===== src/rtl/mc_pkg.sv =====
// Shared encodings for the multicycle MIPS-subset control FSM: states, opcodes,
// funct codes and datapath select values.
package mc_pkg;

    typedef enum logic [3:0] {
        StFetch  = 4'd0,
        StDecode = 4'd1,
        StMemAdr = 4'd2,
        StMemRd  = 4'd3,
        StMemWb  = 4'd4,
        StMemWr  = 4'd5,
        StExe    = 4'd6,
        StAluWb  = 4'd7,
        StBranch = 4'd8,
        StIExe   = 4'd9,
        StIWb    = 4'd10,
        StJump   = 4'd11,
        StJr     = 4'd12
    } state_e;

    localparam logic [5:0] OpRtype = 6'b000000;
    localparam logic [5:0] OpLw    = 6'b100011;
    localparam logic [5:0] OpSw    = 6'b101011;
    localparam logic [5:0] OpBeq   = 6'b000100;
    localparam logic [5:0] OpBne   = 6'b000101;
    localparam logic [5:0] OpAddi  = 6'b001000;
    localparam logic [5:0] OpOri   = 6'b001101;
    localparam logic [5:0] OpLui   = 6'b001111;
    localparam logic [5:0] OpJ     = 6'b000010;
    localparam logic [5:0] OpJal   = 6'b000011;

    localparam logic [5:0] FnAdd = 6'b100000;
    localparam logic [5:0] FnSub = 6'b100010;
    localparam logic [5:0] FnAnd = 6'b100100;
    localparam logic [5:0] FnOr  = 6'b100101;
    localparam logic [5:0] FnSlt = 6'b101010;
    localparam logic [5:0] FnSll = 6'b000000;
    localparam logic [5:0] FnJr  = 6'b001000;

    localparam logic [3:0] AluAdd   = 4'b0000;
    localparam logic [3:0] AluSub   = 4'b0001;
    localparam logic [3:0] AluAnd   = 4'b0010;
    localparam logic [3:0] AluOr    = 4'b0011;
    localparam logic [3:0] AluSlt   = 4'b0100;
    localparam logic [3:0] AluSll   = 4'b0101;
    localparam logic [3:0] AluPassB = 4'b0110;

    localparam logic [1:0] ExtSign = 2'b00;
    localparam logic [1:0] ExtZero = 2'b01;
    localparam logic [1:0] ExtLui  = 2'b10;

    localparam logic [1:0] WdAluOut = 2'b00;
    localparam logic [1:0] WdMdr    = 2'b01;
    localparam logic [1:0] WdPc     = 2'b10;

    localparam logic [1:0] GprRd = 2'b00;
    localparam logic [1:0] GprRt = 2'b01;
    localparam logic [1:0] GprRa = 2'b10;

    localparam logic [1:0] NpcAlu    = 2'b00;
    localparam logic [1:0] NpcAluOut = 2'b01;
    localparam logic [1:0] NpcJump   = 2'b10;
    localparam logic [1:0] NpcReg    = 2'b11;

    localparam logic [1:0] SrcAPc    = 2'b00;
    localparam logic [1:0] SrcAReg   = 2'b01;
    localparam logic [1:0] SrcAShamt = 2'b10;

    localparam logic [1:0] SrcBReg   = 2'b00;
    localparam logic [1:0] SrcBFour  = 2'b01;
    localparam logic [1:0] SrcBImm   = 2'b10;
    localparam logic [1:0] SrcBBrOff = 2'b11;

    function automatic logic funct_legal(logic [5:0] funct);
        return funct inside {FnAdd, FnSub, FnAnd, FnOr, FnSlt, FnSll, FnJr};
    endfunction

endpackage


===== src/rtl/mc_alu_dec.sv =====
// ALU operation and immediate-extension decode from op, funct and FSM state.
module mc_alu_dec
    import mc_pkg::*;
(
    input  logic [5:0] op,
    input  logic [5:0] funct,
    input  logic [3:0] state,
    output logic [3:0] alu_op,
    output logic [1:0] ext_op,
    output logic       funct_ok
);

    always_comb begin
        alu_op   = AluAdd;
        ext_op   = ExtSign;
        funct_ok = funct_legal(funct);
        case (state)
            StExe: begin
                case (funct)
                    FnSub:   alu_op = AluSub;
                    FnAnd:   alu_op = AluAnd;
                    FnOr:    alu_op = AluOr;
                    FnSlt:   alu_op = AluSlt;
                    FnSll:   alu_op = AluSll;
                    default: alu_op = AluAdd;
                endcase
            end
            StBranch: alu_op = AluSub;
            StIExe: begin
                case (op)
                    OpOri: begin
                        alu_op = AluOr;
                        ext_op = ExtZero;
                    end
                    OpLui: begin
                        alu_op = AluPassB;
                        ext_op = ExtLui;
                    end
                    default: ;
                endcase
            end
            default: ;
        endcase
    end

endmodule


===== src/rtl/mc_ctrl.sv =====
// Multicycle MIPS-subset control FSM with mem_rdy stall handshake.
// Define MC_CTRL_PERF_EN to add cycle_cnt/instr_cnt performance counters.
module mc_ctrl
    import mc_pkg::*;
#(
    parameter int unsigned CNT_W = 32
) (
    input  logic       clk,
    input  logic       rst,
    input  logic [5:0] op,
    input  logic [5:0] funct,
    input  logic       zero,
    input  logic       mem_rdy,
    output logic       PCWrite,
    output logic       IRWrite,
    output logic       MemWrite,
    output logic       RegWrite,
    output logic       IorD,
    output logic [1:0] ALUSrcA,
    output logic [1:0] ALUSrcB,
    output logic [3:0] ALUOp,
    output logic [1:0] EXTOp,
    output logic [1:0] WDSel,
    output logic [1:0] GPRSel,
    output logic [1:0] NPCOp,
    output logic       illegal,
    output logic [3:0] state
`ifdef MC_CTRL_PERF_EN
    ,
    output logic [CNT_W-1:0] cycle_cnt,
    output logic [CNT_W-1:0] instr_cnt
`endif
);

    if (CNT_W < 1) begin : g_bad_cnt_w
        $error("CNT_W must be at least 1");
    end

    state_e     state_q, state_d;
    logic [3:0] alu_op;
    logic [1:0] ext_op;
    logic       funct_ok;

    mc_alu_dec u_alu_dec (
        .op       (op),
        .funct    (funct),
        .state    (state_q),
        .alu_op   (alu_op),
        .ext_op   (ext_op),
        .funct_ok (funct_ok)
    );

    always_ff @(posedge clk) begin
        if (rst) state_q <= StFetch;
        else     state_q <= state_d;
    end

    always_comb begin
        state_d  = state_q;
        PCWrite  = 1'b0;
        IRWrite  = 1'b0;
        MemWrite = 1'b0;
        RegWrite = 1'b0;
        IorD     = 1'b0;
        ALUSrcA  = SrcAPc;
        ALUSrcB  = SrcBReg;
        ALUOp    = alu_op;
        EXTOp    = ext_op;
        WDSel    = WdAluOut;
        GPRSel   = GprRd;
        NPCOp    = NpcAlu;
        illegal  = 1'b0;
        case (state_q)
            StFetch: begin
                ALUSrcB = SrcBFour;
                PCWrite = mem_rdy;
                IRWrite = mem_rdy;
                if (mem_rdy) state_d = StDecode;
            end
            StDecode: begin
                ALUSrcB = SrcBBrOff;
                case (op)
                    OpLw, OpSw:           state_d = StMemAdr;
                    OpBeq, OpBne:         state_d = StBranch;
                    OpAddi, OpOri, OpLui: state_d = StIExe;
                    OpJ, OpJal:           state_d = StJump;
                    OpRtype: begin
                        if (funct == FnJr) begin
                            state_d = StJr;
                        end else if (funct_ok) begin
                            state_d = StExe;
                        end else begin
                            illegal = 1'b1;
                            state_d = StFetch;
                        end
                    end
                    default: begin
                        illegal = 1'b1;
                        state_d = StFetch;
                    end
                endcase
            end
            StMemAdr: begin
                ALUSrcA = SrcAReg;
                ALUSrcB = SrcBImm;
                state_d = (op == OpSw) ? StMemWr : StMemRd;
            end
            StMemRd: begin
                IorD = 1'b1;
                if (mem_rdy) state_d = StMemWb;
            end
            StMemWb: begin
                RegWrite = 1'b1;
                GPRSel   = GprRt;
                WDSel    = WdMdr;
                state_d  = StFetch;
            end
            StMemWr: begin
                IorD     = 1'b1;
                MemWrite = 1'b1;
                if (mem_rdy) state_d = StFetch;
            end
            StExe: begin
                ALUSrcA = (funct == FnSll) ? SrcAShamt : SrcAReg;
                state_d = StAluWb;
            end
            StAluWb: begin
                RegWrite = 1'b1;
                state_d  = StFetch;
            end
            StBranch: begin
                ALUSrcA = SrcAReg;
                NPCOp   = NpcAluOut;
                PCWrite = (op == OpBeq) ? zero : ~zero;
                state_d = StFetch;
            end
            StIExe: begin
                ALUSrcA = SrcAReg;
                ALUSrcB = SrcBImm;
                state_d = StIWb;
            end
            StIWb: begin
                RegWrite = 1'b1;
                GPRSel   = GprRt;
                state_d  = StFetch;
            end
            StJump: begin
                PCWrite = 1'b1;
                NPCOp   = NpcJump;
                if (op == OpJal) begin
                    RegWrite = 1'b1;
                    GPRSel   = GprRa;
                    WDSel    = WdPc;
                end
                state_d = StFetch;
            end
            StJr: begin
                PCWrite = 1'b1;
                NPCOp   = NpcReg;
                state_d = StFetch;
            end
            default: state_d = StFetch;
        endcase
        state = state_q;
        // Reset silences every strobe immediately, including an in-flight store.
        if (rst) begin
            PCWrite  = 1'b0;
            IRWrite  = 1'b0;
            MemWrite = 1'b0;
            RegWrite = 1'b0;
            IorD     = 1'b0;
            ALUSrcA  = 2'b00;
            ALUSrcB  = 2'b00;
            ALUOp    = 4'b0000;
            EXTOp    = 2'b00;
            WDSel    = 2'b00;
            GPRSel   = 2'b00;
            NPCOp    = 2'b00;
            illegal  = 1'b0;
            state    = 4'd0;
        end
    end

`ifdef MC_CTRL_PERF_EN
    logic [CNT_W-1:0] cycle_cnt_q, instr_cnt_q;
    logic             instr_done;

    // Illegal instructions return from DECODE and are not counted.
    assign instr_done = (state_d == StFetch) && (state_q != StFetch) && (state_q != StDecode);

    always_ff @(posedge clk) begin
        if (rst) begin
            cycle_cnt_q <= '0;
            instr_cnt_q <= '0;
        end else begin
            cycle_cnt_q <= cycle_cnt_q + {{(CNT_W-1){1'b0}}, 1'b1};
            if (instr_done) instr_cnt_q <= instr_cnt_q + {{(CNT_W-1){1'b0}}, 1'b1};
        end
    end

    assign cycle_cnt = cycle_cnt_q;
    assign instr_cnt = instr_cnt_q;
`endif

endmodule


===== config.mk =====
export PLATFORM = asap7
export DESIGN_NAME = mc_ctrl
export DESIGN_NICKNAME = d
export VERILOG_FILES = /design/src/rtl/mc_pkg.sv /design/src/rtl/mc_alu_dec.sv /design/src/rtl/mc_ctrl.sv
export SDC_FILE = /design/constraint.sdc
export NUM_CORES = 1
export LEC_CHECK = 0
export BUFFER_PORTS_ARGS = -buffer_cell BUFx2_ASAP7_75t_R
export CORE_UTILIZATION = 30
export CORNER = TC
export DETAILED_ROUTE_END_ITERATION = 7
export PLACE_DENSITY = 0.65
export SETUP_SLACK_MARGIN = 15.0
export SYNTH_ARGS = -nofsm -noshare
export SYNTH_HDL_FRONTEND = slang
export SYNTH_SLANG_ARGS = --single-unit

===== constraint.sdc =====
# times in ps, capacitances in fF
create_clock -name clk -period 290 [get_ports clk]
set_clock_uncertainty 20 [all_clocks]
set_input_delay 29 -clock clk [delete_from_list [all_inputs] [get_ports clk]]
set_output_delay 29 -clock clk [all_outputs]
set_load 1 [all_outputs]

===== asap7_excerpts/config.mk =====
# From asap7/config.mk (excerpt)
# A value set with ?= is a default, which the design's own settings replace.
export DONT_USE_CELLS          = *x1p*_ASAP7* *xp*_ASAP7*
export DONT_USE_CELLS          += SDF* ICG*
export PLACE_DENSITY ?= 0.60
export MIN_ROUTING_LAYER       ?= M2
export MIN_CLK_ROUTING_LAYER   ?= M4
export MAX_ROUTING_LAYER       ?= M7

===== asap7_excerpts/tech.lef =====
# From asap7/lef/asap7_tech_1x_201209.lef (excerpt)
LAYER M1
  TYPE ROUTING ;
  DIRECTION VERTICAL ;
  PITCH 0.036 ;
  WIDTH 0.018 ;
END M1
LAYER M2
  TYPE ROUTING ;
  DIRECTION HORIZONTAL ;
  WIDTH 0.018 ;
  PITCH 0.045 0.036 ;
END M2
LAYER M3
  TYPE ROUTING ;
  DIRECTION VERTICAL ;
  PITCH 0.036 ;
  WIDTH 0.018 ;
END M3
LAYER M4
  TYPE ROUTING ;
  DIRECTION HORIZONTAL ;
  PITCH 0.048 ;
  WIDTH 0.024 ;
END M4
LAYER M5
  TYPE ROUTING ;
  DIRECTION VERTICAL ;
  PITCH 0.048 ;
  WIDTH 0.024 ;
END M5
LAYER M6
  TYPE ROUTING ;
  DIRECTION HORIZONTAL ;
  PITCH 0.064 ;
  WIDTH 0.032 ;
END M6
LAYER M7
  TYPE ROUTING ;
  DIRECTION VERTICAL ;
  PITCH 0.064 ;
  WIDTH 0.032 ;
  TYPE ROUTING ;
  DIRECTION VERTICAL ;
END M7
# From asap7/lef/asap7sc7p5t_28_R_1x_220121a.lef (excerpt)
SITE asap7sc7p5t
  CLASS CORE ;
  SIZE 0.054 BY 0.270 ;
END asap7sc7p5t

===== asap7_excerpts/setRC.tcl =====
# From asap7/setRC.tcl (excerpt)
# Resistance in kohm and capacitance in fF, per um of wire. Final timing uses extracted values instead.
set_layer_rc -layer M2 -resistance 4.62311E-02 -capacitance 1.84542E-01
set_layer_rc -layer M3 -resistance 3.63251E-02 -capacitance 1.53955E-01
set_layer_rc -layer M4 -resistance 2.03083E-02 -capacitance 1.89434E-01
set_layer_rc -layer M5 -resistance 1.93005E-02 -capacitance 1.71593E-01
set_layer_rc -layer M6 -resistance 1.18619E-02 -capacitance 1.76146E-01
set_layer_rc -layer M7 -resistance 1.25311E-02 -capacitance 1.47030E-01
set_wire_rc -signal -resistance 3.23151E-02 -capacitance 1.73323E-01
set_wire_rc -clock -resistance 5.13971E-02 -capacitance 1.44549E-01

===== asap7_excerpts/cells.lib =====
/* Excerpt of the cell library that the flow read, with its values unchanged. Cells: for some kinds
   of gate, the type with the most total area after synthesis (run 1). It also covers part of the
   worst setup path after layout (run 1). Delay tables are given for some arcs of that path, cut to
   the rows and columns near its slews and loads. Units and nominal conditions, the same in each
   file, are given once. Other cells, attributes and tables are omitted. */
/* asap7/lib/NLDM/asap7sc7p5t_AO_RVT_TT_nldm_211120.lib.gz */
library (asap7sc7p5t_AO_RVT_TT_nldm_211120) {
  delay_model : table_lookup;
  capacitive_load_unit (1,ff);
  leakage_power_unit : "1pW";
  time_unit : "1ps";
  voltage_unit : "1V";
  input_threshold_pct_fall : 50;
  input_threshold_pct_rise : 50;
  nom_temperature : 25;
  nom_voltage : 0.7;
  output_threshold_pct_fall : 50;
  output_threshold_pct_rise : 50;
  slew_lower_threshold_pct_fall : 10;
  slew_lower_threshold_pct_rise : 10;
  slew_upper_threshold_pct_fall : 90;
  slew_upper_threshold_pct_rise : 90;
  operating_conditions (PVT_0P7V_25C) {
    process : 1;
    temperature : 25;
    voltage : 0.7;
  }
  cell (AO21x1_ASAP7_75t_R) {
    area : 0.08748;
    leakage_power () {
      value : 121.333;
    }
    pin (Y) {
      direction : output;
      function : "(A1 * A2) + (B)";
    }
    pin (A1) {
      direction : input;
      capacitance : 0.556025;
      rise_capacitance : 0.556025;
      fall_capacitance : 0.547479;
    }
    pin (A2) {
      direction : input;
      capacitance : 0.57002;
      rise_capacitance : 0.57002;
      fall_capacitance : 0.56961;
    }
    pin (B) {
      direction : input;
      capacitance : 0.570737;
      rise_capacitance : 0.56451;
      fall_capacitance : 0.570737;
    }
  }
}
/* asap7/lib/NLDM/asap7sc7p5t_INVBUF_RVT_TT_nldm_220122.lib.gz */
library (asap7sc7p5t_INVBUF_RVT_TT_nldm_211120) {
  lu_table_template (delay_template_7x7_x1) {
    variable_1 : input_net_transition;
    variable_2 : total_output_net_capacitance;
  }
  cell (BUFx3_ASAP7_75t_R) {
    area : 0.08748;
    pin (Y) {
      direction : output;
      function : "A";
      timing () {
        related_pin : "A";
        timing_sense : positive_unate;
        timing_type : combinational;
        cell_rise (delay_template_7x7_x1) {
          index_1 ("5, 10");
          index_2 ("1.44, 2.88, 5.76");
          values ( \
            "15.3359, 17.743, 21.9643", \
            "17.108, 19.5031, 23.7218" \
          );
        }
      }
    }
    pin (A) {
      direction : input;
      capacitance : 0.62959;
      rise_capacitance : 0.62959;
      fall_capacitance : 0.629566;
    }
  }
}
/* asap7/lib/NLDM/asap7sc7p5t_SEQ_RVT_TT_nldm_220123.lib */
library (asap7sc7p5t_SEQ_RVT_TT_nldm_220123) {
  lu_table_template (delay_template_7x7) {
    variable_1 : input_net_transition;
    variable_2 : total_output_net_capacitance;
  }
  cell (DFFHQNx1_ASAP7_75t_R) {
    area : 0.2916;
    leakage_power () {
      value : 229.737;
    }
    pin (QN) {
      direction : output;
      function : "IQN";
      timing () {
        related_pin : "CLK";
        timing_sense : non_unate;
        timing_type : rising_edge;
        cell_rise (delay_template_7x7) {
          index_1 ("5, 10");
          index_2 ("2.88, 5.76, 11.52");
          values ( \
            "59.6949, 73.0025, 96.6372", \
            "61.4278, 74.7336, 98.3684" \
          );
        }
      }
    }
    pin (CLK) {
      direction : input;
      capacitance : 0.474736;
      rise_capacitance : 0.474467;
      fall_capacitance : 0.474736;
    }
    pin (D) {
      direction : input;
      capacitance : 0.558822;
      rise_capacitance : 0.558822;
      fall_capacitance : 0.555706;
    }
    ff (IQN,IQNN) {
      clocked_on : "CLK";
      next_state : "!D";
    }
  }
}
/* asap7/lib/NLDM/asap7sc7p5t_SIMPLE_RVT_TT_nldm_211120.lib.gz */
library (asap7sc7p5t_SIMPLE_RVT_TT_nldm_211120) {
  lu_table_template (delay_template_7x7_x1) {
    variable_1 : input_net_transition;
    variable_2 : total_output_net_capacitance;
  }
  cell (AND2x2_ASAP7_75t_R) {
    area : 0.08748;
    pin (Y) {
      direction : output;
      function : "(A * B)";
      timing () {
        related_pin : "A";
        timing_sense : positive_unate;
        timing_type : combinational;
        cell_rise (delay_template_7x7_x1) {
          index_1 ("5, 10, 20");
          index_2 ("1.44, 2.88");
          values ( \
            "19.6216, 23.2398", \
            "20.8447, 24.452", \
            "23.1758, 26.7769" \
          );
        }
      }
    }
    pin (A) {
      direction : input;
      capacitance : 0.483326;
      rise_capacitance : 0.483326;
      fall_capacitance : 0.470103;
    }
    pin (B) {
      direction : input;
      capacitance : 0.526322;
      rise_capacitance : 0.526025;
      fall_capacitance : 0.526322;
    }
  }
  cell (AND3x1_ASAP7_75t_R) {
    area : 0.08748;
    leakage_power () {
      value : 100.76;
    }
    pin (Y) {
      direction : output;
      function : "(A * B * C)";
    }
    pin (A) {
      direction : input;
      capacitance : 0.589755;
      rise_capacitance : 0.589102;
      fall_capacitance : 0.589755;
    }
    pin (B) {
      direction : input;
      capacitance : 0.553015;
      rise_capacitance : 0.553015;
      fall_capacitance : 0.541101;
    }
    pin (C) {
      direction : input;
      capacitance : 0.55229;
      rise_capacitance : 0.55229;
      fall_capacitance : 0.539277;
    }
  }
  cell (NOR2x1_ASAP7_75t_R) {
    area : 0.08748;
    pin (Y) {
      direction : output;
      function : "(!A * !B)";
      timing () {
        related_pin : "B";
        timing_sense : negative_unate;
        timing_type : combinational;
        cell_rise (delay_template_7x7_x1) {
          index_1 ("20, 40");
          index_2 ("0.72, 1.44");
          values ( \
            "12.2779, 15.8252", \
            "15.6756, 20.4139" \
          );
        }
      }
    }
    pin (A) {
      direction : input;
      capacitance : 1.00136;
      rise_capacitance : 0.963743;
      fall_capacitance : 1.00136;
    }
    pin (B) {
      direction : input;
      capacitance : 1.01718;
      rise_capacitance : 1.01718;
      fall_capacitance : 1.01471;
    }
  }
  cell (OR4x2_ASAP7_75t_R) {
    area : 0.11664;
    pin (Y) {
      direction : output;
      function : "(A) + (B) + (C) + (D)";
      timing () {
        related_pin : "A";
        timing_sense : positive_unate;
        timing_type : combinational;
        cell_fall (delay_template_7x7_x1) {
          index_1 ("5, 10");
          index_2 ("1.44, 2.88");
          values ( \
            "40.6412, 45.3534", \
            "41.4652, 46.1792" \
          );
        }
      }
    }
    pin (A) {
      direction : input;
      capacitance : 0.594252;
      rise_capacitance : 0.594252;
      fall_capacitance : 0.593237;
    }
    pin (B) {
      direction : input;
      capacitance : 0.551577;
      rise_capacitance : 0.539858;
      fall_capacitance : 0.551577;
    }
    pin (C) {
      direction : input;
      capacitance : 0.548324;
      rise_capacitance : 0.536945;
      fall_capacitance : 0.548324;
    }
    pin (D) {
      direction : input;
      capacitance : 0.565738;
      rise_capacitance : 0.553435;
      fall_capacitance : 0.565738;
    }
  }
}

Word-level counts from Yosys, hierarchy flattened
Index checks and enable logic that the tools add are counted.

Flip-flop bits (word level): 4. Input bits: 16. Output and inout bits: 26. Logic and storage cells: 93.

Eq/ne operators: 30. Muxes and demuxes: 45. Bitwise logic cells: 1. Reductions and logical operators: 16.

Operators by type and width (number): 6-bit == test (second input constant) (7); 4-bit case mux with 7 select lines (1); 6-bit by 4-bit == test with 1-bit output (second input constant) (4); 4-bit two-way mux (6); 4-bit == test (second input constant) (5); 4-bit case mux with 5 select lines (1); 2-bit two-way mux (9); 4-bit by 3-bit == test with 1-bit output (second input constant) (4); 2-bit case mux with 2 select lines (4); 3-bit case mux with 5 select lines (1); 1-bit two-way mux (14); 2-bit OR reduction (7); 6-bit by 2-bit == test with 1-bit output (second input constant) (2); 6-bit by 3-bit == test with 1-bit output (second input constant) (2); 6-bit logical NOT (2); 2-bit case mux with 3 select lines (2); 4-bit case mux with 3 select lines (1); 3-bit OR reduction (3); 9-bit OR reduction (1); 4-bit by 2-bit == test with 1-bit output (second input constant) (2); 7-bit nonzero test (1); 3-bit two-way mux (2); 2-bit != test (second input constant) (3); 3-bit case mux with 2 select lines (1); 6 further kinds (7).

Depth between registers and ports, before layout
Gate-level depths: netlist (run 1).

Depth in word-level cells: 7. Mapped depth: 6. Mapped depth without buffers: 5.

Hierarchy
From an unflattened synthesis (run 1), not the netlist that was laid out.

Cells, all modules: 159. Area, all modules: 15.644 um^2.

By module, submodules not included: mc_ctrl (times used 1, cells an instance 126, area each 12.495 um^2, seq. area each 1.166 um^2); mc_alu_dec (times used 1, cells an instance 33, area each 3.149 um^2, seq. area each 0.000 um^2).

Least setup slack after synthesis (run 1)
No wires, ideal clock.

Kind: reg-to-output. From: reg state_q[0]. To: out ALUOp[0]. Data arrival time: 229.8 ps. Data required time: 241.0 ps. Setup slack: 11.2 ps. Stages on the path, launching flop included: 6. Path buffers: 0. Path through: DFFHQNx1 > INVx1 > AND4x1 > AND5x1 > AO21x1 > OA21x2.

Word-level cells in the longest chain between the ends: 3. Elaborated cells on any way between the ends: 5. Classes of those cells: 3 x eq/ne; 2 x mux.

Ends and longest elaborated chain: from (decl) (line mc_ctrl.sv:39) `state_e state_q, state_d;`; from (signal assigned) (line mc_ctrl.sv:54) `if (rst) state_q <= StFetch;`; from (signal assigned) (line mc_ctrl.sv:55) `else state_q <= state_d;`; 4-bit == test / 4-bit by 3-bit == test with 1-bit output (equally long branches) (line mc_alu_dec.sv:17) `case (state)`; 4-bit case mux with 3 select lines * (line mc_alu_dec.sv:17); 4-bit two-way mux * (line mc_ctrl.sv:166) `if (rst) begin`; to (decl) (line mc_ctrl.sv:21) `output logic [3:0] ALUOp,`.

Mark *: on every way between the ends. The rest lies on a longest branch, timed or not.

Worst setup path in the final report (run 1)
From: reg state_q[2]. To: out illegal.

Word-level cells in the longest chain between the ends: 3.

Ends and longest elaborated chain: 4-bit by 1-bit == test with 1-bit output (line mc_ctrl.sv:73) `case (state_q)`; 1-bit two-way mux (line mc_ctrl.sv:73); 1-bit two-way mux (line mc_ctrl.sv:166); to (decl) (line mc_ctrl.sv:26) `output logic illegal,`.

Every way passes these cells.

The excerpt's cells in the synthesized netlist (run 1)
Instances and area: AND3x1 (number 16, total area 1.400 um^2); AND2x2 (number 14, total area 1.225 um^2); AO21x1 (number 14, total area 1.225 um^2); DFFHQNx1 (number 4, total area 1.166 um^2); NOR2x1 (number 10, total area 0.875 um^2); OR4x2 (number 2, total area 0.233 um^2); BUFx3 (number 2, total area 0.175 um^2); other types (25) (number 90, total area 8.865 um^2); total (number 152, total area 15.163 um^2).

Worst setup path after layout (run 1), arc by arc
Extracted parasitics: loads include the wires, and delays are computed at the effective capacitance, not at the whole load.

Kind: reg-to-output. Clock arrival at the launching flip-flop: 33.8 ps.

Arcs: DFFHQNx1 (timing arc CLK to QN, edge in and out rise to rise, wire delay to the input 0.0 ps, slew at the input 10.0 ps, fanout 4, load capacitance 4.02 fF, cell delay 66.6 ps, arrival at the output 100.4 ps); INVx2 (timing arc A to Y, edge in and out rise to fall, wire delay to the input 0.3 ps, slew at the input 47.8 ps, fanout 3, load capacitance 2.14 fF, cell delay 15.7 ps, arrival at the output 116.4 ps); BUFx3 (timing arc A to Y, edge in and out fall to fall, wire delay to the input 0.1 ps, slew at the input 18.1 ps, fanout 2, load capacitance 1.51 fF, cell delay 21.4 ps, arrival at the output 137.9 ps); BUFx3 (timing arc A to Y, edge in and out fall to fall, wire delay to the input 0.1 ps, slew at the input 8.3 ps, fanout 1, load capacitance 1.01 fF, cell delay 17.1 ps, arrival at the output 155.1 ps); OR4x2 (timing arc A to Y, edge in and out fall to fall, wire delay to the input 0.1 ps, slew at the input 7.1 ps, fanout 3, load capacitance 2.42 fF, cell delay 44.1 ps, arrival at the output 199.3 ps); NOR2x1 (timing arc B to Y, edge in and out fall to rise, wire delay to the input 0.2 ps, slew at the input 21.0 ps, fanout 1, load capacitance 0.73 fF, cell delay 12.5 ps, arrival at the output 212.0 ps); AND2x2 (timing arc A to Y, edge in and out rise to rise, wire delay to the input 0.1 ps, slew at the input 16.5 ps, fanout 1, load capacitance 0.91 fF, cell delay 21.0 ps, arrival at the output 233.1 ps); BUFx3 (timing arc A to Y, edge in and out rise to rise, wire delay to the input 0.1 ps, slew at the input 9.5 ps, fanout 1, load capacitance 1.30 fF, cell delay 16.6 ps, arrival at the output 249.8 ps).

Data arrival time: 250.0 ps. Data required time: 241.0 ps. Setup slack: -9.0 ps.

==> results of run 1 <==
power groups by stage:
| stage | Sequential (mW) | Clock, mW | Combinational, mW |
|---|---|---|---|
| final | 0.0335 | 0.0169 | 0.311 |
| after global placement | 0.0340 | 0 | 0.190 |
| after global routing | 0.0337 | 0.0177 | 0.321 |
| after floorplan | 0.0326 | 0 | 0.156 |
| after detailed placement | 0.0344 | 0 | 0.190 |
| after CTS | 0.0334 | 0.0167 | 0.280 |
metrics by stage:
step                      utilization [%]  power [mW]  std cells
after floorplan                         -       0.189        152
after global placement               39.0       0.224        242
final                                48.1       0.361        270
after CTS                            46.2       0.330        264
after detailed placement             39.0       0.225        242
after global routing                 48.1       0.372        270
Yosys cell counts, types with 4 or more instances:
master    count
AND2x2       14
AND3x1       16
AND4x1        9
AND5x1        5
AO21x1       14
BUFx2         6
BUFx6f        4
DFFHQNx1      4
INVx1        13
NAND2x1       6
NOR2x1       10
OA211x2       5
OA21x2        6
OR2x2         4
OR3x1         7
OR4x1         4
logic make-up after synthesis:
| group | after synthesis |
|---|---|
| buffers and inverters | 29 |
| DFF | 4 |
| other | 1 |
| xor gates and xnor gates | 4 |
| AOI/OAI and AO/OA | 36 |
| and+or+nand+nor | 78 |
worst max-delay path, stage by stage, from the launching register on:
cell      delay, ps
DFFHQNx1         67
INVx2            16
BUFx3            21
BUFx3            17
OR4x2            44
NOR2x1           12
AND2x2           21
BUFx3            17
path summary, 6_finish.rpt:
check / slack (ps) / endpoint / cells past startpoint
max: -9 / illegal / 7
min: 9 / state_q[2] / 2
max reg2reg: -7 / state_q[1] / 8
min reg2reg: 87 / state_q[0] / 3
layout make-up:
type                    instances  area (µm²)  area share [%]
flip-flops and latches          4        1.17            4.88
clock buffers                   3       0.219           0.915
repair buffers                 76        7.58            31.7
multi-input cells             118        12.6            52.7
well taps                      52        1.52            6.35
tie cells                       1      0.0437           0.183
inverters                      16       0.773            3.23
layer usage:
metal	vias up	GRT usage [%]
M4	23	1.64
M6	0	0
M7	-	0
M3	116	14.4
M2	867	14.6
M1	678	-
M5	0	1.99
what timing repair did:
| action | in CTS | in global routing |
|---|---|---|
| setup buffers | 19 | 6 |
| hold buffers | 0 | 0 |
| pin swaps | 21 | 13 |
| gates resized for setup | 38 | 8 |
| endpoints found under the setup margin | 19 | 20 |
==> impl_metrics.ini, run 1 <==
[timing]
worst-slew-pin-transition_ps = 60.3
maxSlewViolCount = 0
timing.fmax_ghz = 3.34
fin_crit_sh_pct = 103
final.setup.worst_slack_ps = -8.98
grt_setup_unrepaired = yes
tns_ps = -52.9
final-setup-viol-count = 9
period_minus_slack_ps = 299
worst_hold_slack_ps = 9.16
slew_headroom_pct = 81.2
hold_viol_final = 0

[power_and_ir_drop]
powerDensity_nw_per_um2 = 15100
p_sw_uw = 141
p_int_uw = 220
p_leak_nw = 26.5
power_frac_comb_pct = 86.1
p_seq_share_pct = 9.3
p_sw_share_pct = 39.1
clkPwrFrac_pct = 4.7
peakVddDrop_mv = 3.23

[final_layout]
max_flop_register = state_q
mostFrequentLayoutCells = BUFx3 (35), BUFx2 (29), AND3x1 (16)
reg_top3 = state_q: 4 flops
diodes = 0
num-fill-cells = 266
largest_reg_flops = 4
nets = 236
layout-drive-gt1-share_pct = 57.8
fin_area_um2 = 23.9
synthToLayoutAreaGrowth_pct = 57.6
layout_commonest_cell = BUFx3

[die]
die_y_um = 9.11
rows = 26
initial_core_util_pct = 30.5
core_area_um2 = 49.7
dieWidth_um = 9.11
pin_count = 42
dieArea_um2 = 83.0

[flow_run]
cap_violations = 0

[min_path]
min-delay-start = rst
hp-class = input port to flop

[yosys]
syn_area_um2 = 15.2
synth_area_per_cell_um2 = 0.0998
synth_comb_area_leader = simple AND/OR/NAND/NOR gates
synthTopCellsByArea = AND3x1 (9.2%), AND2x2 (8.1%), AO21x1 (8.1%)
synth_nets = 168
synth_ff_type = DFFHQNx1
yosysTopAreaCell = AND3x1
synth_top_area_share_pct = 9.23
synth_warnings = 1
async_flop_share_pct = 0
synthAdderAreaFrac_pct = 0
synth_cells = 152
synth_xor_area_share_pct = 4.23
yosys.area_share.simple_pct = 47.8
synth_compound_area_share_pct = 26.3
synth_cell_types = 32
ys_ff_latch = 4
ys_seq_area_share_pct = 7.69

[clocking]
clockRootBuffer = BUFx2
insertion_delay_ps = 34
path_clk_slew_ps = 10
cts_tree = built
cts_max_level = 1
clockBufferDepth = 2
cts_buffers = 3
cts_sinks = 4

[route]
drtAntennaViolNets = 0
m2_length_um = 164
drt-total-wl_um = 463
wl_m4_um = 46
drc = 0
top_layer_used = M5
vias_per_cell = 6.24
drt_first_pass_iters = 2
post_drt_wl_per_cell_um = 1.71
num_vias = 1684
wl_m3_um = 231
drt_iter0_drc = 30

[global_route]
grt_pass1_vias = 1591
grt_pass1_wl_um = 714
grt.overflow.total = 0
grt_max_degree = 12
grt.total_usage_pct = 6.78

[critical_path]
r2r_start = state_q[2]
startpoint = state_q[2]
endpoint_kind = primary output
crit_fanout = 4
crit_type = flop to primary output
critical_path_arrival_ps = 250
start_kind = flop
cp.required_ps = 241

[place]
gp_congestion = 0.497
port_buffers = 40
place_ws_ps = 11.7
dpl.hpwl_um = 323
dpl-instance-area_um2 = 19.4

[outcome]
violations = setup timing
status = finished, violations left
(Power assumes the default switching activity.)
==> run 2: changes to the inputs <==
Settings changed: PLACE_DENSITY 0.65 to 0.64.
==> impl_metrics.ini, run 2 (same netlist as run 1, synthesis figures left out) <==
[clocking]
clockBufferDepth = 2
path_clk_slew_ps = 11
cts_buffers = 3
cts_max_level = 1
insertion_delay_ps = 35
postCtsHoldBufs = 0
cts_sinks = 4
clockRootBuffer = BUFx2
cts_tree = built

[timing]
fin_crit_sh_pct = 106
worst-slew-pin-transition_ps = 47.4
timing.fmax_ghz = 3.25
slew_headroom_pct = 85.2
final.setup.worst_slack_ps = -18.0
period_minus_slack_ps = 308
maxSlewViolCount = 0
grt_setup_unrepaired = yes
hold_viol_final = 0
final-setup-viol-count = 7

[die]
initial_core_util_pct = 30.5
rows = 26
dieArea_um2 = 83.0
core_area_um2 = 49.7
pin_count = 42
die_y_um = 9.11
dieWidth_um = 9.11

[critical_path]
reg2regPathDepth = 7
reg2reg_slack_ps = 14
r2r-end = state_q[2]
crit_fanout = 6
cp_num_buf_inv = 2
start_kind = flop
crit_type = flop to primary output
startpoint = state_q[1]
cp_top_family = simple AND/OR/NAND/NOR gates
cp_slowest_stage_delay_ps = 63
worst-path-stages = 6
critical_path_arrival_ps = 259
slowest_stage = DFFHQNx1
cp.required_ps = 241
cp_cell_sequence = INVx2 > AND4x1 > AND5x1 > AO21x1 > OA21x2 > BUFx3
critPathCapture = ALUOp[0]
endpoint_kind = primary output
r2r_start = state_q[0]

[route]
drt-total-wl_um = 432
vias_per_cell = 6.24
post_drt_wl_per_cell_um = 1.61
wl_m3_um = 210
wl_m4_um = 39
drt_first_pass_iters = 4
m2_length_um = 157
drc = 0
top_layer_used = M5
drtAntennaViolNets = 0
num_vias = 1678
drt_iter0_drc = 27

[global_route]
grt.total_usage_pct = 6.38
grt.overflow.total = 0
grt_max_degree = 12
grt_pass1_vias = 1537
grt_pass1_wl_um = 661

[power_and_ir_drop]
p_leak_nw = 24.6
finalPower_uw = 326
peakVddDrop_mv = 2.81
powerDensity_nw_per_um2 = 14100

[final_layout]
synthToLayoutAreaGrowth_pct = 52.2
nets = 235
num-fill-cells = 305
max_flop_register = state_q
layout-drive-gt1-share_pct = 57.1
diodes = 0
reg_top3 = state_q: 4 flops
layout_commonest_cell = BUFx3
mostFrequentLayoutCells = BUFx3 (40), BUFx2 (27), AND3x1 (16)
largest_reg_flops = 4

[place]
gp_congestion = 0.493
dpl.hpwl_um = 328
port_buffers = 40
place_ws_ps = 12.3

[outcome]
status = finished, violations left
violations = setup timing

[min_path]
hp-class = input port to flop

[flow_run]
cap_violations = 0
run 2: changes by cell type in the layout (fill, tap and decap cells not counted), sizes merged:
cell / previous run / this run
BUF: 79 / 78
run 2: final cells by class:
cell class	instances	area, µm²	share of cell area, %
clock buffer	3	0.219	0.948
inverter	16	0.773	3.35
multi-input combinational	118	12.5	54.3
sequential	4	1.17	5.05
tap	52	1.52	6.57
tie	1	0.0437	0.190
timing repair buffer	75	6.82	29.6
run 2: worst min-delay path by stage:
stage,cells after the start,endpoint,slack [ps],from
finish,3,state_q[2],19,rst
global route,3,state_q[2],20,rst
CTS,3,state_q[2],18,rst
detailed placement,3,state_q[2],53,rst
global placement,3,state_q[2],53,rst
floorplan,2,state_q[2],24,rst
run 2: per-layer routing:
layer / up-vias / global-route usage [%]
M6: 0 / 0
M1: 676 / -
M4: 28 / 1.54
M5: 0 / 2.90
M3: 92 / 12.9
M7: - / 0
M2: 882 / 13.5
run 2: repair_timing:
item	4_1_cts	5_1_grt
setup buffers	17	3
endpoints found under the hold margin	0	0
resized for setup	25	11
setup endpoints to repair	13	20
pin swaps	18	9
cloned	0	0
run 2: per-stage QoR:
stage	util [%]	TNS [ps]	std cells	hold WS, ps	cell area, µm²
global route	46.5	-104	269	19.7	23.1
CTS	45.0	-37.2	266	17.8	22.3
floorplan	-	0	152	24.1	15.2
detailed placement	39.7	0	246	52.6	19.7
finish	46.5	-49.4	269	19.4	23.1
global placement	39.7	0	246	52.6	19.7
run 2: worst reg2reg max path, stage delays in order, from the launching register on:
cell and delay [ps]:
DFFHQNx1 60, BUFx6f 27, BUFx6f 20, BUFx6f 18, OR3x1 32, AO21x2 31
OA211x2 39, AOI211x1 14
run 2: report_power, final:
part	internal [mW]	total [mW]	leakage [nW]	switching [mW]
clock	0.0104	0.0174	0.205	0.00702
combinational	0.156	0.274	23.5	0.118
sequential	0.0271	0.0341	0.896	0.00706
total	0.193	0.326	24.6	0.132
==> run 3: changes to the inputs <==
Settings changed: PLACE_DENSITY 0.64 to not set, PLACE_DENSITY_LB_ADDON set to 0.12.
==> impl_metrics.ini, run 3 (same netlist as run 1, synthesis figures left out) <==
[clocking]
cts_max_level = 1
insertion_delay_ps = 34
cts_sinks = 4
clockRootBuffer = BUFx2
clockBufferDepth = 2
cts_buffers = 3
cts_tree = built
path_clk_slew_ps = 10

[critical_path]
cp_cell_sequence = INVx2 > AND4x1 > AND5x1 > AO21x1 > OA21x2 > BUFx3
slowest_stage = DFFHQNx2
cp_num_buf_inv = 2
critical_path_arrival_ps = 252
cp_top_family = simple AND/OR/NAND/NOR gates
start_kind = flop
crit_type = flop to primary output
cp_slowest_stage_delay_ps = 70
endpoint_kind = primary output
crit_fanout = 5
cp.required_ps = 241

[final_layout]
layout_commonest_cell = BUFx3
largest_reg_flops = 4
multi_input_area_um2 = 12.5
diodes = 0
final_util_pct = 45.6
layout-drive-gt1-share_pct = 57.0
num-fill-cells = 281
regArea_um2 = 1.18
reg_top3 = state_q: 4 flops
max_flop_register = state_q
synthToLayoutAreaGrowth_pct = 49.4
mostFrequentLayoutCells = BUFx3 (35), BUFx2 (30), AND3x1 (15)
nets = 232

[route]
drt_first_pass_iters = 3
post_drt_wl_per_cell_um = 1.67
drt_iter0_drc = 40
vias_per_cell = 6.30
num_vias = 1677
drt-total-wl_um = 443
drc = 0
drtAntennaViolNets = 0

[min_path]
hp-class = input port to flop

[timing]
final.setup.worst_slack_ps = -10.6
maxSlewViolCount = 0
worst-slew-pin-transition_ps = 49.5
timing.fmax_ghz = 3.33
hold_viol_final = 0
fin_crit_sh_pct = 104
slew_headroom_pct = 84.5
worst_hold_slack_ps = 19.0
period_minus_slack_ps = 301
final-setup-viol-count = 3
grt_setup_unrepaired = yes

[die]
core_area_um2 = 49.7
pin_count = 42
dieArea_um2 = 83.0
die_y_um = 9.11
rows = 26
dieWidth_um = 9.11
initial_core_util_pct = 30.5

[global_route]
grt_max_degree = 12
grt.overflow.total = 0
grt_pass1_wl_um = 712
grt.total_usage_pct = 6.69
grt_pass1_vias = 1596

[outcome]
status = finished, violations left
violations = setup timing

[power_and_ir_drop]
powerDensity_nw_per_um2 = 14300
p_leak_nw = 23.9
finalPower_uw = 324
peakVddDrop_mv = 2.65

[place]
place_ws_ps = 4.74
dpl.hpwl_um = 344
port_buffers = 40
gp_congestion = 0.536

[flow_run]
cap_violations = 0
run 3: cell types whose count changed in the layout (fill, tap and decap cells not counted), sizes merged:
cell and delta:
BUF -3
run 3: final timing paths:
path                end  depth (start not counted)  startpoint  slack (ps)
max reg2reg  state_q[1]                          6  state_q[2]          13
min          state_q[2]                          3         rst          19
max            ALUOp[0]                          6  state_q[1]         -11
min reg2reg  state_q[1]                          2  state_q[1]          71
run 3: metrics by stage:
stage / area (µm²) / cells / TNS, ps
4_1_cts: 21.8 / 260 / -40.7
3_3_place_gp: 19.4 / 242 / 0
6_report: 22.7 / 266 / -23.2
3_5_place_dp: 19.4 / 242 / 0
5_1_grt: 22.7 / 266 / -60.0
2_1_floorplan: 15.2 / 152 / 0
run 3: repair_timing:
item / in CTS / in global routing
setup buffers: 15 / 6
gates resized for setup: 28 / 9
hold buffers: 0 / 0
pin swaps: 15 / 15
endpoints found under the setup margin: 20 / 23
run 3: area by class of cell:
cell class              count  share of cell area [%]
repair buffers             72                    28.4
multi-input cells         118                    55.1
flip-flops and latches      4                    5.21
tie cells                   1                   0.193
clock buffers               3                   0.965
well taps                  52                    6.69
inverters                  16                    3.41
run 3: where the power goes:
group / internal, mW / leakage (nW) / switching, mW
Clock: 0.0104 / 0.205 / 0.00646
Combinational: 0.155 / 22.7 / 0.116
Sequential: 0.0276 / 0.949 / 0.00780
run 3: metal layers:
| layer | global-route usage [%] | vias to the layer above | wire [µm] |
|---|---|---|---|
| M2 | 14.4 | 847 | 159 |
| M4 | 1.34 | 32 | 46 |
| M3 | 14.0 | 128 | 212 |
| M6 | 0 | 0 | 0 |
| M7 | 0 | - | 0 |
| M5 | 2.58 | 0 | 25 |
| M1 | - | 670 | - |
run 3: tightest hold or removal path, stage by stage:
cell,delay (ps)
BUFx2,16
BUFx3,25
AOI211x1,12
